`config.mk`:
```
export PLATFORM = ihp-sg13g2
export DESIGN_NAME = feedback_loop_multi_flat
export DESIGN_NICKNAME = d
export VERILOG_FILES = /design/src/rtl/feedback_loop_multi_if.sv /design/src/rtl/feedback_loop_multi.sv /design/src/flat_wrapper.sv
export SDC_FILE = /design/constraint.sdc
export NUM_CORES = 1
export LEC_CHECK = 0
export CAP_MARGIN = 30
export CORE_MARGIN = 20
export CORE_UTILIZATION = 45
export DETAILED_ROUTE_END_ITERATION = 12
export DONT_BUFFER_PORTS = 1
export GPL_ROUTABILITY_DRIVEN = 0
export PLACE_DENSITY = 0.62
export RECOVER_POWER = 100
export SYNTH_ARGS = -nofsm -noshare
export SYNTH_HDL_FRONTEND = slang
export SYNTH_SLANG_ARGS = --single-unit
```
`constraint.sdc`:
```
create_clock -name system1000 -period 5 [get_ports system1000]
set_input_delay 1 -clock system1000 [delete_from_list [all_inputs] [get_ports system1000]]
set_output_delay 1 -clock system1000 [all_outputs]
set_load 0.03 [all_outputs]
```
`src/rtl/feedback_loop_multi_if.sv`:
```
// Sample/result bundle for the multi-channel feedback loop.
// The master drives samples and observes results; the slave is the loop itself.
interface feedback_loop_multi_if #(
  parameter int DATA_W = 8,
  parameter int CHAN_W = 2
);
  logic                     in_valid;
  logic [CHAN_W-1:0]        in_chan;
  logic signed [DATA_W-1:0] in_data;
  logic                     leak_en;
  logic                     clear;
  logic                     out_valid;
  logic [CHAN_W-1:0]        out_chan;
  logic signed [DATA_W-1:0] out_data;
  logic                     out_sat;

  modport master (
    output in_valid, in_chan, in_data, leak_en, clear,
    input  out_valid, out_chan, out_data, out_sat
  );

  modport slave (
    input  in_valid, in_chan, in_data, leak_en, clear,
    output out_valid, out_chan, out_data, out_sat
  );
endinterface

```
`src/rtl/feedback_loop_multi.sv`:
```
// Multi-channel saturating accumulate / leaky-integrate feedback loop.
// One signed state per channel, time-multiplexed over a single sample port;
// each accepted sample yields its saturated update one cycle later.
module feedback_loop_multi #(
  parameter int DATA_W     = 8,
  parameter int CHANNELS   = 4,
  parameter int CHAN_W     = 2,
  parameter int LEAK_SHIFT = 2
) (
  input  logic                  system1000,
  input  logic                  system1000_rstn,
  feedback_loop_multi_if.slave  bus
);

  // Two guard bits: |x| + |p| + |p>>>k| never exceeds 2^(DATA_W+1).
  localparam int SW = DATA_W + 2;
  localparam logic signed [SW-1:0] MAX_S = SW'((2 ** (DATA_W - 1)) - 1);
  localparam logic signed [SW-1:0] MIN_S = ~MAX_S;

  function automatic logic signed [DATA_W-1:0] sat_clip(input logic signed [SW-1:0] s);
    if (s > MAX_S)      return MAX_S[DATA_W-1:0];
    else if (s < MIN_S) return MIN_S[DATA_W-1:0];
    else                return s[DATA_W-1:0];
  endfunction

  function automatic logic sat_flag(input logic signed [SW-1:0] s);
    return (s > MAX_S) || (s < MIN_S);
  endfunction

  logic signed [DATA_W-1:0] y [CHANNELS];

  logic                     accept_p0;
  logic signed [DATA_W-1:0] y_sel_p0;
  logic signed [SW-1:0]     x_ext_p0;
  logic signed [SW-1:0]     p_ext_p0;
  logic signed [SW-1:0]     sum_p0;

  logic                     vld_p1;
  logic [CHAN_W-1:0]        chan_p1;
  logic signed [DATA_W-1:0] data_p1;
  logic                     sat_p1;

  // ---- stage p0: select channel state, form the wide update ----
  // Out-of-range channels match no state and are never accepted.
  always_comb begin
    y_sel_p0 = '0;
    for (int c = 0; c < CHANNELS; c++) begin
      if (bus.in_chan == CHAN_W'(c)) y_sel_p0 = y[c];
    end
    accept_p0 = bus.in_valid && ({1'b0, bus.in_chan} < (CHAN_W + 1)'(CHANNELS));
    x_ext_p0  = {{2{bus.in_data[DATA_W-1]}}, bus.in_data};
    p_ext_p0  = bus.clear ? '0 : {{2{y_sel_p0[DATA_W-1]}}, y_sel_p0};
    if (bus.leak_en) sum_p0 = x_ext_p0 + p_ext_p0 - (p_ext_p0 >>> LEAK_SHIFT);
    else             sum_p0 = x_ext_p0 + p_ext_p0;
  end

  // ---- stage p1: state write-back; the sample's write beats a same-cycle clear ----
  always_ff @(posedge system1000 or negedge system1000_rstn) begin
    if (!system1000_rstn) begin
      for (int c = 0; c < CHANNELS; c++) y[c] <= '0;
    end else begin
      for (int c = 0; c < CHANNELS; c++) begin
        if (accept_p0 && (bus.in_chan == CHAN_W'(c))) y[c] <= sat_clip(sum_p0);
        else if (bus.clear)                           y[c] <= '0;
      end
    end
  end

  // Result register: data/channel hold between pulses, sat only pulses with valid.
  always_ff @(posedge system1000 or negedge system1000_rstn) begin
    if (!system1000_rstn) begin
      vld_p1  <= 1'b0;
      sat_p1  <= 1'b0;
      chan_p1 <= '0;
      data_p1 <= '0;
    end else begin
      vld_p1 <= accept_p0;
      sat_p1 <= accept_p0 && sat_flag(sum_p0);
      if (accept_p0) begin
        chan_p1 <= bus.in_chan;
        data_p1 <= sat_clip(sum_p0);
      end
    end
  end

  assign bus.out_valid = vld_p1;
  assign bus.out_chan  = chan_p1;
  assign bus.out_data  = data_p1;
  assign bus.out_sat   = sat_p1;

endmodule

```
`src/flat_wrapper.sv`:
```
// flat-port wrapper written by rule: the top's interface ports become plain ports
module feedback_loop_multi_flat 
#(
  parameter int DATA_W     = 8,
  parameter int CHANNELS   = 4,
  parameter int CHAN_W     = 2,
  parameter int LEAK_SHIFT = 2
)
  (system1000, system1000_rstn, bus_in_valid, bus_in_chan, bus_in_data, bus_leak_en, bus_clear, bus_out_valid, bus_out_chan, bus_out_data, bus_out_sat);
  feedback_loop_multi_if #(.DATA_W(DATA_W), .CHAN_W(CHAN_W)) bus_i ();
  input  logic system1000;
  input  logic system1000_rstn;
  input wire logic [$bits(bus_i.in_valid)-1:0] bus_in_valid;
  input wire logic [$bits(bus_i.in_chan)-1:0] bus_in_chan;
  input wire logic [$bits(bus_i.in_data)-1:0] bus_in_data;
  input wire logic [$bits(bus_i.leak_en)-1:0] bus_leak_en;
  input wire logic [$bits(bus_i.clear)-1:0] bus_clear;
  output wire logic [$bits(bus_i.out_valid)-1:0] bus_out_valid;
  output wire logic [$bits(bus_i.out_chan)-1:0] bus_out_chan;
  output wire logic [$bits(bus_i.out_data)-1:0] bus_out_data;
  output wire logic [$bits(bus_i.out_sat)-1:0] bus_out_sat;
  assign bus_i.in_valid = bus_in_valid;
  assign bus_i.in_chan = bus_in_chan;
  assign bus_i.in_data = bus_in_data;
  assign bus_i.leak_en = bus_leak_en;
  assign bus_i.clear = bus_clear;
  assign bus_out_valid = bus_i.out_valid;
  assign bus_out_chan = bus_i.out_chan;
  assign bus_out_data = bus_i.out_data;
  assign bus_out_sat = bus_i.out_sat;
  feedback_loop_multi #(.DATA_W(DATA_W), .CHANNELS(CHANNELS), .CHAN_W(CHAN_W), .LEAK_SHIFT(LEAK_SHIFT)) u_core (.system1000(system1000), .system1000_rstn(system1000_rstn), .bus(bus_i));
endmodule
```
# After elaboration in Yosys (flattened, before gate mapping)
# Index checks and enable logic that the tools add are counted.
# op_classes
n_addsub,2
n_lt_le_gt_ge,2
n_eq_ne,3
n_mux,13
n_reduce_logical,11
# ops
operator,n
$mux 8,11
$mux 10,2
$add 8x10->10,1
$gt 10x8->1 const B,1
$lt 10x8->1 const B,1
$sub 10x8->10,1
$reduce_bool 2->1,4
$logic_and 1x1->1,5
$eq 2x2->1 const B,2
$eq 2x1->1 const B,1
$logic_not 2->1,1
$logic_or 1x1->1,1
# totals
ff_bits,44
input_bits,15
out_inout_bits,12
elab_cells,39

# Depth between registers and ports, before layout
# Gate-level depths: netlist of run 1.
# logic_depth
ltp_word,13
mapped_depth,18

# Worst setup path before layout of run 1
# OpenSTA, ideal clock, no wires.
# synth_timing
path_type,input to register
startpoint,in bus_in_chan[1]
endpoint,"reg u_core.data_p1[6], in the netlist u_core.bus.out_data[6]"
arrival_time_ns,2.956
setup_slack_ns,1.905
stages,18
cell_sequence,buf_8 mux4_1 buf_8 a21o_1 buf_4 a21oi_1 a221oi_1 a221oi_1 or3_1 buf_2 a21o_1 a21o_1 nand4_1 buf_2 a21o_1 and2_1 buf_1 a221oi_1
# synth_via
elab_chain_len,12
# synth_lines
element,line,source
start: declaration,flat_wrapper.sv:14,input wire logic [$bits(bus_i.in_chan)-1:0] bus_in_chan;
$logic_not 2->1,feedback_loop_multi.sv:48,if (bus.in_chan == CHAN_W'(c)) y_sel_p0 = y[c];
$mux 8 (3 in series),feedback_loop_multi.sv:48,
$mux 8 *,feedback_loop_multi.sv:48,
$mux 10 *,feedback_loop_multi.sv:52,"p_ext_p0 = bus.clear ? '0 : {{2{y_sel_p0[DATA_W-1]}}, y_sel_p0};"
$add 8x10->10,"feedback_loop_multi.sv:53, feedback_loop_multi.sv:54",
$sub 10x8->10,feedback_loop_multi.sv:53,if (bus.leak_en) sum_p0 = x_ext_p0 + p_ext_p0 - (p_ext_p0 >>> LEAK_SHIFT);
$mux 10 *,feedback_loop_multi.sv:53,
$lt 10x8->1,feedback_loop_multi.sv:22,else if (s < MIN_S) return MIN_S[DATA_W-1:0];
$mux 8,feedback_loop_multi.sv:22,
$mux 8 *,feedback_loop_multi.sv:21,if (s > MAX_S) return MAX_S[DATA_W-1:0];
end signal: assignment,feedback_loop_multi.sv:81,data_p1 <= sat_clip(sum_p0);
end: declaration,feedback_loop_multi.sv:40,logic signed [DATA_W-1:0] data_p1;
# Every way passes the cells marked *; elsewhere a longest branch is shown, timed or not.
# A chain may end at the register's enable or synchronous reset.

# Final worst setup path of run 1
# layout_timing
startpoint,in bus_in_chan[1]
endpoint,reg u_core.y[22] in the netlist's numbering
# layout_via
elab_chain_len,13
# layout_lines
element,line,source
$logic_not 2->1,feedback_loop_multi.sv:48,
$mux 8 (4 in series),feedback_loop_multi.sv:48,
$mux 10,feedback_loop_multi.sv:52,
$add 8x10->10,"feedback_loop_multi.sv:53, feedback_loop_multi.sv:54",
$sub 10x8->10,feedback_loop_multi.sv:53,
$mux 10,feedback_loop_multi.sv:53,
$lt 10x8->1,feedback_loop_multi.sv:22,
$mux 8,feedback_loop_multi.sv:22,
$mux 8,feedback_loop_multi.sv:21,
$mux 8,feedback_loop_multi.sv:63,if (accept_p0 && (bus.in_chan == CHAN_W'(c))) y[c] <= sat_clip(sum_p0);
end signal: indexed assignment,feedback_loop_multi.sv:63,
end: declaration,feedback_loop_multi.sv:30,logic signed [DATA_W-1:0] y [CHANNELS];
# Parallel ways exist; a longest one is shown, timed or not.

==> results of run 1 <==
registers in the layout (all words and copies together) (netlist names):
signal                cells
u_core.bus.out_data       8
u_core.bus.out_valid      1
u_core.bus.out_sat        1
u_core.y                 32
u_core.bus.out_chan       2
synthesized netlist by cell type, drive strengths merged:
master,count
or3,4
a22oi,16
or2,5
nand4,7
buf,37
a221oi,11
inv,10
dfrbpq,44
nand2b,5
xnor2,14
a21oi,30
nor3,13
nor2,23
xor2,4
mux2,17
nand2,54
and4,2
nand3,12
mux4,8
nor2b,12
a21o,11
and3,9
nor4,2
o21ai,24
and2,13
or4,3
nand3b,2
through the flow:
stage / total power [mW] / worst slack, ns / hold slack, ns / instances
final: 0.8446 / 1.358 / 0.3035 / 378
after CTS: 0.8520 / 1.431 / 0.3047 / 378
after detailed placement: 0.7052 / 1.201 / 0.2911 / 365
after global placement: 0.7042 / 1.342 / 0.2866 / 365
after floorplan: 0.6856 / 1.905 / 0.2764 / 392
after global routing: 0.8844 / 1.038 / 0.3209 / 378
per-layer routing:
metal | vias to the layer above | GRT usage (%) | share of wire, %
Metal1 | 1397 | - | -
Metal2 | 1261 | 15.78 | 49
Metal3 | 50 | 10.47 | 48
Metal4 | 2 | 0 | 3.0
Metal5 | - | 0 | 0.10
final timing paths:
kind / start / to
max in group asynchronous: system1000_rstn / u_core.y[6]
min in group asynchronous: system1000_rstn / u_core.bus.out_chan[0]
setup / recovery: bus_in_chan[1] / u_core.y[22]
hold reg to reg: u_core.y[16] / u_core.y[16]
setup reg to reg: u_core.y[24] / u_core.y[22]
hold / removal: u_core.y[16] / u_core.y[16]
power groups by stage:
stage	sequential [mW]	clock, mW	combinational, mW
finish	0.550	0.146	0.149
global route	0.553	0.165	0.166
CTS	0.551	0.151	0.150
detailed placement	0.557	0	0.149
global placement	0.557	0	0.148
floorplan	0.550	0	0.136
worst max-delay path: cells and delay by family:
| family | cells | cell delay (ns) |
|---|---|---|
| xor gates and xnor gates | 1 | 0.19 |
| and+or+nand+nor | 3 | 0.71 |
| AOI/OAI and AO/OA | 7 | 1.37 |
| buffers and inverters | 1 | 0.18 |
| muxes | 1 | 0.27 |
kinds of logic (layout without fill, tap and decap cells):
family,after synthesis,in the layout,synth area share [%]
muxes,25,25,10.43
buffers and inverters,47,33,6.665
DFF,44,44,36.66
AOI/OAI and AO/OA,92,92,16.56
xor gates and xnor gates,18,18,4.444
and+or+nand+nor,166,166,25.24
final cells by class:
cell class                      instances  area, um^2  share of cell area, %
Clock buffer                            9       130.6                  2.275
Multi-Input combinational cell        301        3308                  57.60
Timing Repair Buffer                   10       72.58                  1.264
Inverter                               10       54.43                 0.9479
Clock inverter                          4       21.77                 0.3791
Sequential cell                        44        2156                  37.54
==> impl_metrics.json, run 1 <==
{
  "outcome": "complete, no violations",
  "clkSlewWorstSetupHoldPaths_ns": 0.04,
  "cts_setup_buffers": 0,
  "cts_buffers": 9,
  "final_common_cell": "nand2_1",
  "hold_viol": 0,
  "vias": 2710,
  "drv_fanout": 0,
  "vias_per_cell": 7.169,
  "routed_wl_um": 10840,
  "cp_slowest_cell": "a21oi_1",
  "ys_warn_count": 1,
  "dieArea_um2": 23810,
  "grt_antenna_before_repair": 0,
  "ant_nets": 0,
  "place_area_um2": 5616,
  "crit_chain": "mux4_1 > a21o_1 > nand4_1 > a21oi_1 > o21ai_1 > o21ai_1 > xnor2_1 > o21ai_1 > nand4_1 > a21oi_1 > buf_1 > nor2_1 > a221oi_1",
  "syn_to_final_growth_pct": -2.345,
  "crit_top_cell": "o21ai_1",
  "grt_pass1_wl_um": 17480,
  "grt_pass1_vias": 2766,
  "pwr_density_cell_nw_per_um2": 147.1,
  "seqPwrFrac_pct": 65.1,
  "num_io_pins": 27,
  "hold_buffers": 0,
  "peakVddDrop_uv": 1109,
  "hp-class": "reg2reg",
  "clk_latency_ns": 0.23,
  "comb_power_share_pct": 17.6,
  "worstPathRequired_ns": 5.08,
  "dp_hpwl_um": 8142,
  "drc": 0,
  "regToRegSetupSlack_ns": 1.94,
  "grt-ovfl-total": 0,
  "core_um2": 12470,
  "synth.area.top_cells": "dfrbpq_1 (37%), nand2_1 (6.5%), mux2_1 (5.2%)",
  "placement.io_buffers": 0,
  "drt_iter0_drc": 171,
  "fin_crit_ns": 3.642,
  "skew_ns": 0.004780,
  "syn_area_per_cell_um2": 15.00,
  "route.metal3.wl_um": 5161,
  "fin_nets": 391,
  "start_util_pct": 47.16,
  "die_w_um": 154.3,
  "globalRouteTotalUtil_pct": 6.406,
  "fin_crit_sh_pct": 72.84,
  "dr.pass1.iters": 4,
  "synthCells": 392,
  "slew_headroom_pct": 84.98,
  "utilization_pct": 46.05,
  "ys_seq_elements": 44,
  "power.leakage_nw": 440.4,
  "setup_viol": 0,
  "tightest_slew_ns": 0.3766,
  "reg2regPathDepth": 13,
  "startpoint_type": "primary input",
  "grt_setup_unrepaired": "no",
  "well_tap_count": 0,
  "internal_power_uw": 653.9,
  "die_h_um": 154.3,
  "clkSinkCount": 44,
  "fin_area_um2": 5743,
  "hold-path-cell-count": 2,
  "nFillCells": 759,
  "htreeDepth": 3,
  "yosysTopAreaCellShare_pct": 36.66,
  "crit_arrival_ns": 3.72,
  "critPathKind": "in2reg",
  "final_cell_mix": "nand2_1 (53), dfrbpq_1 (44), a21oi_1 (30)",
  "power.switching_uw": 190.3,
  "cts_tree": "built",
  "clkPwrFrac_pct": 17.3,
  "seq_area_frac_synth_pct": 36.66,
  "yosys.cell_types.count": 34,
  "cp_max_fo": 15,
  "fin_tns_setup_ns": 0,
  "synth_nets": 407,
  "diodes": 0,
  "root_buffer": "buf_4",
  "grt_max_degree": 45,
  "core.rowCount": 29,
  "maxSlewViolCount": 0,
  "max_freq_ghz": 0.2746,
  "drive_gt1_share_pct": 2.910,
  "max_stage_delay_ns": 0.34,
  "cts_resized": 0,
  "routedWlPerCell_um": 28.68,
  "yosysTopAreaCell": "dfrbpq_1",
  "syn_area_um2": 5880,
  "dr_wl_metal4_um": 328,
  "cts.path.max_buffers": 2,
  "maxCapViolCount": 0,
  "wl_metal2_um": 5340,
  "switching_share_pct": 22.53,
  "cp-end-kind": "flip-flop"
}
(Power assumes the default switching activity.)
==> run 2: changes to the inputs <==
--- a/config.mk
+++ b/config.mk
@@ -11,7 +11,7 @@
 export DETAILED_ROUTE_END_ITERATION = 12
 export DONT_BUFFER_PORTS = 1
 export GPL_ROUTABILITY_DRIVEN = 0
-export PLACE_DENSITY = 0.62
+export PLACE_DENSITY = 0.64
 export RECOVER_POWER = 100
 export SYNTH_ARGS = -nofsm -noshare
 export SYNTH_HDL_FRONTEND = slang
==> constraint.sdc (replaced) <==
create_clock -name system1000 -period 3.2 [get_ports system1000]
set_input_delay 0.64 -clock system1000 [delete_from_list [all_inputs] [get_ports system1000]]
set_output_delay 0.64 -clock system1000 [all_outputs]
set_load 0.03 [all_outputs]
==> impl_metrics.json, run 2 (synthesis gave the netlist of run 1 again) <==
{
  "outcome": "complete, no violations",
  "core.rowCount": 29,
  "drv_fanout": 0,
  "maxSlewViolCount": 0,
  "power.leakage_nw": 436.8,
  "setup_viol": 0,
  "peakVddDrop_uv": 2620,
  "core_um2": 12470,
  "max_freq_ghz": 0.3430,
  "num_io_pins": 27,
  "cts.path.max_buffers": 2,
  "grt_pass1_wl_um": 17440,
  "diodes": 0,
  "placement.io_buffers": 0,
  "cts_setup_buffers": 0,
  "dp_slack_ns": -0.02091,
  "tightest_slew_ns": 0.4650,
  "r2r_start": "u_core.y[8]",
  "fin_tns_setup_ns": 0,
  "pwr_density_cell_nw_per_um2": 229.6,
  "crit_arrival_ns": 3.01,
  "regToRegSetupSlack_ns": 0.52,
  "clkSinkCount": 44,
  "multi_input_area_um2": 3331,
  "top_register": "u_core.y",
  "hold_buffers": 0,
  "fin_crit_sh_pct": 91.10,
  "die_w_um": 154.3,
  "globalRouteTotalUtil_pct": 6.398,
  "grt_pass1_vias": 2777,
  "dr.pass1.iters": 6,
  "cts_resized": 0,
  "vias_per_cell": 7.295,
  "hold_slack_ns": 0.3064,
  "cp_max_fo": 15,
  "ant_nets": 0,
  "final_cell_mix": "nand2_1 (53), dfrbpq_1 (44), a21oi_1 (27)",
  "fin_nets": 393,
  "place_area_um2": 5630,
  "root_buffer": "buf_4",
  "worstPathRequired_ns": 3.29,
  "htreeDepth": 3,
  "skew_ns": 0.008580,
  "startpoint_type": "primary input",
  "cts_tree": "built",
  "reg2regPathDepth": 12,
  "r2r-end": "u_core.y[27]",
  "grt-ovfl-total": 0,
  "holdCritStartpoint": "u_core.y[1]",
  "layout_setup_ws_ns": 0.2848,
  "dp_hpwl_um": 8270,
  "grt_antenna_before_repair": 0,
  "clkSlewWorstSetupHoldPaths_ns": 0.04,
  "nFillCells": 768,
  "syn_to_final_growth_pct": -1.697,
  "final_common_cell": "nand2_1",
  "final-seq-area_um2": 2156,
  "dieArea_um2": 23810,
  "drt_iter0_drc": 171,
  "hp-class": "reg2reg",
  "drc": 0,
  "fin_area_um2": 5781,
  "start_util_pct": 47.16,
  "fin_crit_ns": 2.915,
  "routed_wl_um": 11210,
  "largest_reg_flops": 32,
  "vias": 2772,
  "grt_setup_unrepaired": "no",
  "drive_gt1_share_pct": 4.211,
  "critPathKind": "in2reg",
  "clk_latency_ns": 0.24,
  "utilization_pct": 46.36,
  "routedWlPerCell_um": 29.50,
  "die_h_um": 154.3,
  "cts_buffers": 9,
  "cp-end-kind": "flip-flop",
  "hold_viol": 0,
  "startpoint": "bus_in_chan[1]",
  "grt_max_degree": 45,
  "maxCapViolCount": 0,
  "well_tap_count": 0,
  "crit_end": "u_core.y[27]",
  "slew_headroom_pct": 81.46
}
## run 2: worst max-delay path, stage by stage
cell and delay, ns:
mux4_1 0.27, a21o_1 0.21, and4_2 0.24, or3_1 0.13
nand3_1 0.17, and2_1 0.15, a221oi_1 0.21, o21ai_1 0.12
nand4_1 0.15, nand4_1 0.33, o21ai_1 0.25, a22oi_1 0.14
## run 2: cell type report
type / instances / share of cell area [%]
timing repair buffer: 12 / 1.507
sequential: 44 / 37.29
clock inverter: 4 / 0.3766
clock buffer: 9 / 2.260
inverter: 10 / 0.9416
multi-input combinational: 301 / 57.63
## run 2: how the worst min path moves through the flow
| stage | to | cells after the start |
|---|---|---|
| 2_1_floorplan | u_core.y[10] | 2 |
| 3_3_place_gp | u_core.y[18] | 2 |
| 3_5_place_dp | u_core.y[18] | 2 |
| 4_1_cts | u_core.y[2] | 2 |
| 5_1_grt | u_core.y[1] | 2 |
| 6_report | u_core.y[1] | 2 |
## run 2: metal layers
layer   global-route usage, %  routed length, um  vias to the layer above
Metal5                      0                  0                        -
Metal4                0.03857                199                        0
Metal2                  15.35               5719                     1329
Metal1                      -                  -                     1404
Metal3                  10.73               5291                       39
## run 2: through the flow
step | instances | power [mW]
after global placement | 367 | 1.100
after floorplan | 392 | 1.071
final | 380 | 1.327
after detailed placement | 367 | 1.102
after CTS | 380 | 1.331
after global routing | 380 | 1.378
## run 2: where the power goes
part / switching [mW] / internal [mW]
sequential: 0.0456 / 0.813
clock: 0.124 / 0.107
combinational: 0.133 / 0.104
total: 0.303 / 1.02
==> run 3: changes to the inputs <==
--- a/config.mk
+++ b/config.mk
@@ -6,6 +6,7 @@
 export NUM_CORES = 1
 export LEC_CHECK = 0
 export CAP_MARGIN = 30
+export CORE_ASPECT_RATIO = 1.4
 export CORE_MARGIN = 20
 export CORE_UTILIZATION = 45
 export DETAILED_ROUTE_END_ITERATION = 12
==> impl_metrics.json, run 3 (synthesis gave the netlist of run 1 again) <==
{
  "outcome": "complete, no violations",
  "well_tap_count": 0,
  "whs_endpoint": "u_core.y[18]",
  "power.leakage_nw": 445.3,
  "routedWlPerCell_um": 29.49,
  "num_io_pins": 27,
  "hold-path-cell-count": 2,
  "final_cell_mix": "nand2_1 (53), dfrbpq_1 (44), a21oi_1 (29)",
  "clkPwrFrac_pct": 17.3,
  "cts_tree": "built",
  "htreeDepth": 3,
  "fin_tns_setup_ns": 0,
  "grt_setup_unrepaired": "no",
  "switching_share_pct": 22.64,
  "critPathKind": "in2reg",
  "clk_latency_ns": 0.23,
  "reg2regPathDepth": 12,
  "dp_hpwl_um": 8515,
  "hold_viol": 0,
  "grt_pass1_wl_um": 18070,
  "maxSlewViolCount": 0,
  "grt_pass1_vias": 2759,
  "fin_nets": 395,
  "core_um2": 12700,
  "grt_max_degree": 45,
  "r2r-end": "u_core.y[28]",
  "grt-ovfl-total": 0,
  "dieArea_um2": 23940,
  "startpoint_type": "primary input",
  "route.metal3.wl_um": 4370,
  "internal_power_mw": 1.023,
  "vias_per_cell": 7.304,
  "core.rowCount": 35,
  "critical_path_buf_inv_count": 0,
  "cp_max_fo": 15,
  "peakVddDrop_uv": 1944,
  "drc": 0,
  "holdCritStartpoint": "u_core.y[18]",
  "start_util_pct": 46.30,
  "worstPathRequired_ns": 3.31,
  "cp_slowest_cell": "mux4_1",
  "dr.pass1.iters": 4,
  "tightest_slew_ns": 0.3914,
  "hp-class": "reg2reg",
  "slew_headroom_pct": 84.39,
  "ant_nets": 0,
  "fin_crit_sh_pct": 87.65,
  "drive_gt1_share_pct": 3.141,
  "vias": 2790,
  "comb_power_share_pct": 17.9,
  "crit_arrival_ns": 2.91,
  "clkSlewWorstSetupHoldPaths_ns": 0.04,
  "globalRouteTotalUtil_pct": 6.646,
  "seqPwrFrac_pct": 64.8,
  "wl_metal2_um": 6507,
  "grt_antenna_before_repair": 0,
  "top_register": "u_core.y",
  "cts.path.max_buffers": 2,
  "cts_resized": 0,
  "max_freq_ghz": 0.3565,
  "max_stage_delay_ns": 0.27,
  "clkSinkCount": 44,
  "placement.io_buffers": 0,
  "drv_fanout": 0,
  "setup_viol": 0,
  "routed_wl_um": 11260,
  "placed_cells": 369,
  "maxCapViolCount": 0,
  "r2r_start": "u_core.y[16]",
  "syn_to_final_growth_pct": -1.759,
  "crit_chain": "mux4_1 > nand3_1 > nor3_1 > a221oi_1 > a221oi_1 > or3_1 > a21o_1 > a21o_1 > nand4_1 > and4_1 > a21oi_1 > mux2_1",
  "root_buffer": "buf_4",
  "skew_ns": 0.004150,
  "regToRegSetupSlack_ns": 0.63,
  "drt_iter0_drc": 159,
  "die_w_um": 136.6,
  "fin_crit_ns": 2.805,
  "fin_cells": 382,
  "die_h_um": 175.3,
  "hold_buffers": 0,
  "diodes": 0,
  "layout_setup_ws_ns": 0.3951,
  "dr_wl_metal4_um": 386,
  "power.switching_uw": 299.6,
  "cp-end-kind": "flip-flop",
  "final_common_cell": "nand2_1",
  "nFillCells": 809,
  "crit_family": "simple AND/OR/NAND/NOR gates",
  "largest_reg_flops": 32,
  "cts_buffers": 9,
  "cts_setup_buffers": 0,
  "pwr_density_cell_nw_per_um2": 229.1,
  "dp_slack_ns": 0.1998
}
## run 3: changes by cell type in the layout (fill, tap and decap cells not counted)
| cell | delta |
|---|---|
| buf_1 | +2 |
| nor2_2 | -2 |
| nor2_1 | +2 |
| a21oi_2 | -2 |
| a21oi_1 | +2 |
## run 3: power by group through the flow
stage	sequential [mW]	combinational [mW]	clock (mW)
floorplan	0.859	0.212	0
global placement	0.868	0.232	0
detailed placement	0.868	0.235	0
CTS	0.859	0.237	0.235
global route	0.862	0.262	0.256
finish	0.858	0.237	0.229
## run 3: how the worst max path moves through the flow
stage | startpoint | end | slack [ns] | cells after the start
6_report | bus_in_chan[1] | u_core.y[28] | 0.40 | 12
5_1_grt | bus_in_chan[1] | u_core.bus.out_data[5] | 0.14 | 14
3_3_place_gp | bus_in_chan[1] | u_core.bus.out_data[5] | 0.25 | 14
2_1_floorplan | bus_in_chan[1] | u_core.bus.out_data[6] | 0.47 | 18
3_5_place_dp | bus_in_chan[1] | u_core.y[13] | 0.20 | 14
4_1_cts | bus_in_chan[1] | u_core.bus.out_data[5] | 0.43 | 14
## run 3: area by class of cell
cell class                 count  area, um^2  share of cell area, %
sequential                    44        2156                  37.31
inverter                      10       54.43                 0.9422
clock buffer                   9       130.6                  2.261
timing repair buffer          14       101.6                  1.759
multi-input combinational    301        3313                  57.35
clock inverter                 4       21.77                 0.3769
## run 3: worst reg2reg max path, stage by stage, from the launching register on
cell and delay [ns]:
dfrbpq_1 0.20, mux4_1 0.26, nand3_1 0.21, nor3_1 0.14, a221oi_1 0.08, a221oi_1 0.23, or3_1 0.17, a21o_1 0.15
a21o_1 0.12, nand4_1 0.27, and4_1 0.25, a21oi_1 0.22, mux2_1 0.15
## run 3: routing by layer
layer	share of wire, %	vias to the layer above	global-route usage, %
Metal5	0	-	0
Metal1	-	1402	-
Metal3	39	66	8.974
Metal2	58	1322	18.57
Metal4	3.4	0	0
## run 3: per-stage QoR
stage	util [%]	power (mW)	hold WS, ns	cell area, um^2
after CTS	45.64	1.331	0.3071	5797
final	45.49	1.323	0.3068	5777
after floorplan	-	1.071	0.2764	5880
after detailed placement	44.44	1.102	0.2931	5645
after global placement	44.44	1.099	0.2867	5645
after global routing	45.49	1.380	0.3152	5777
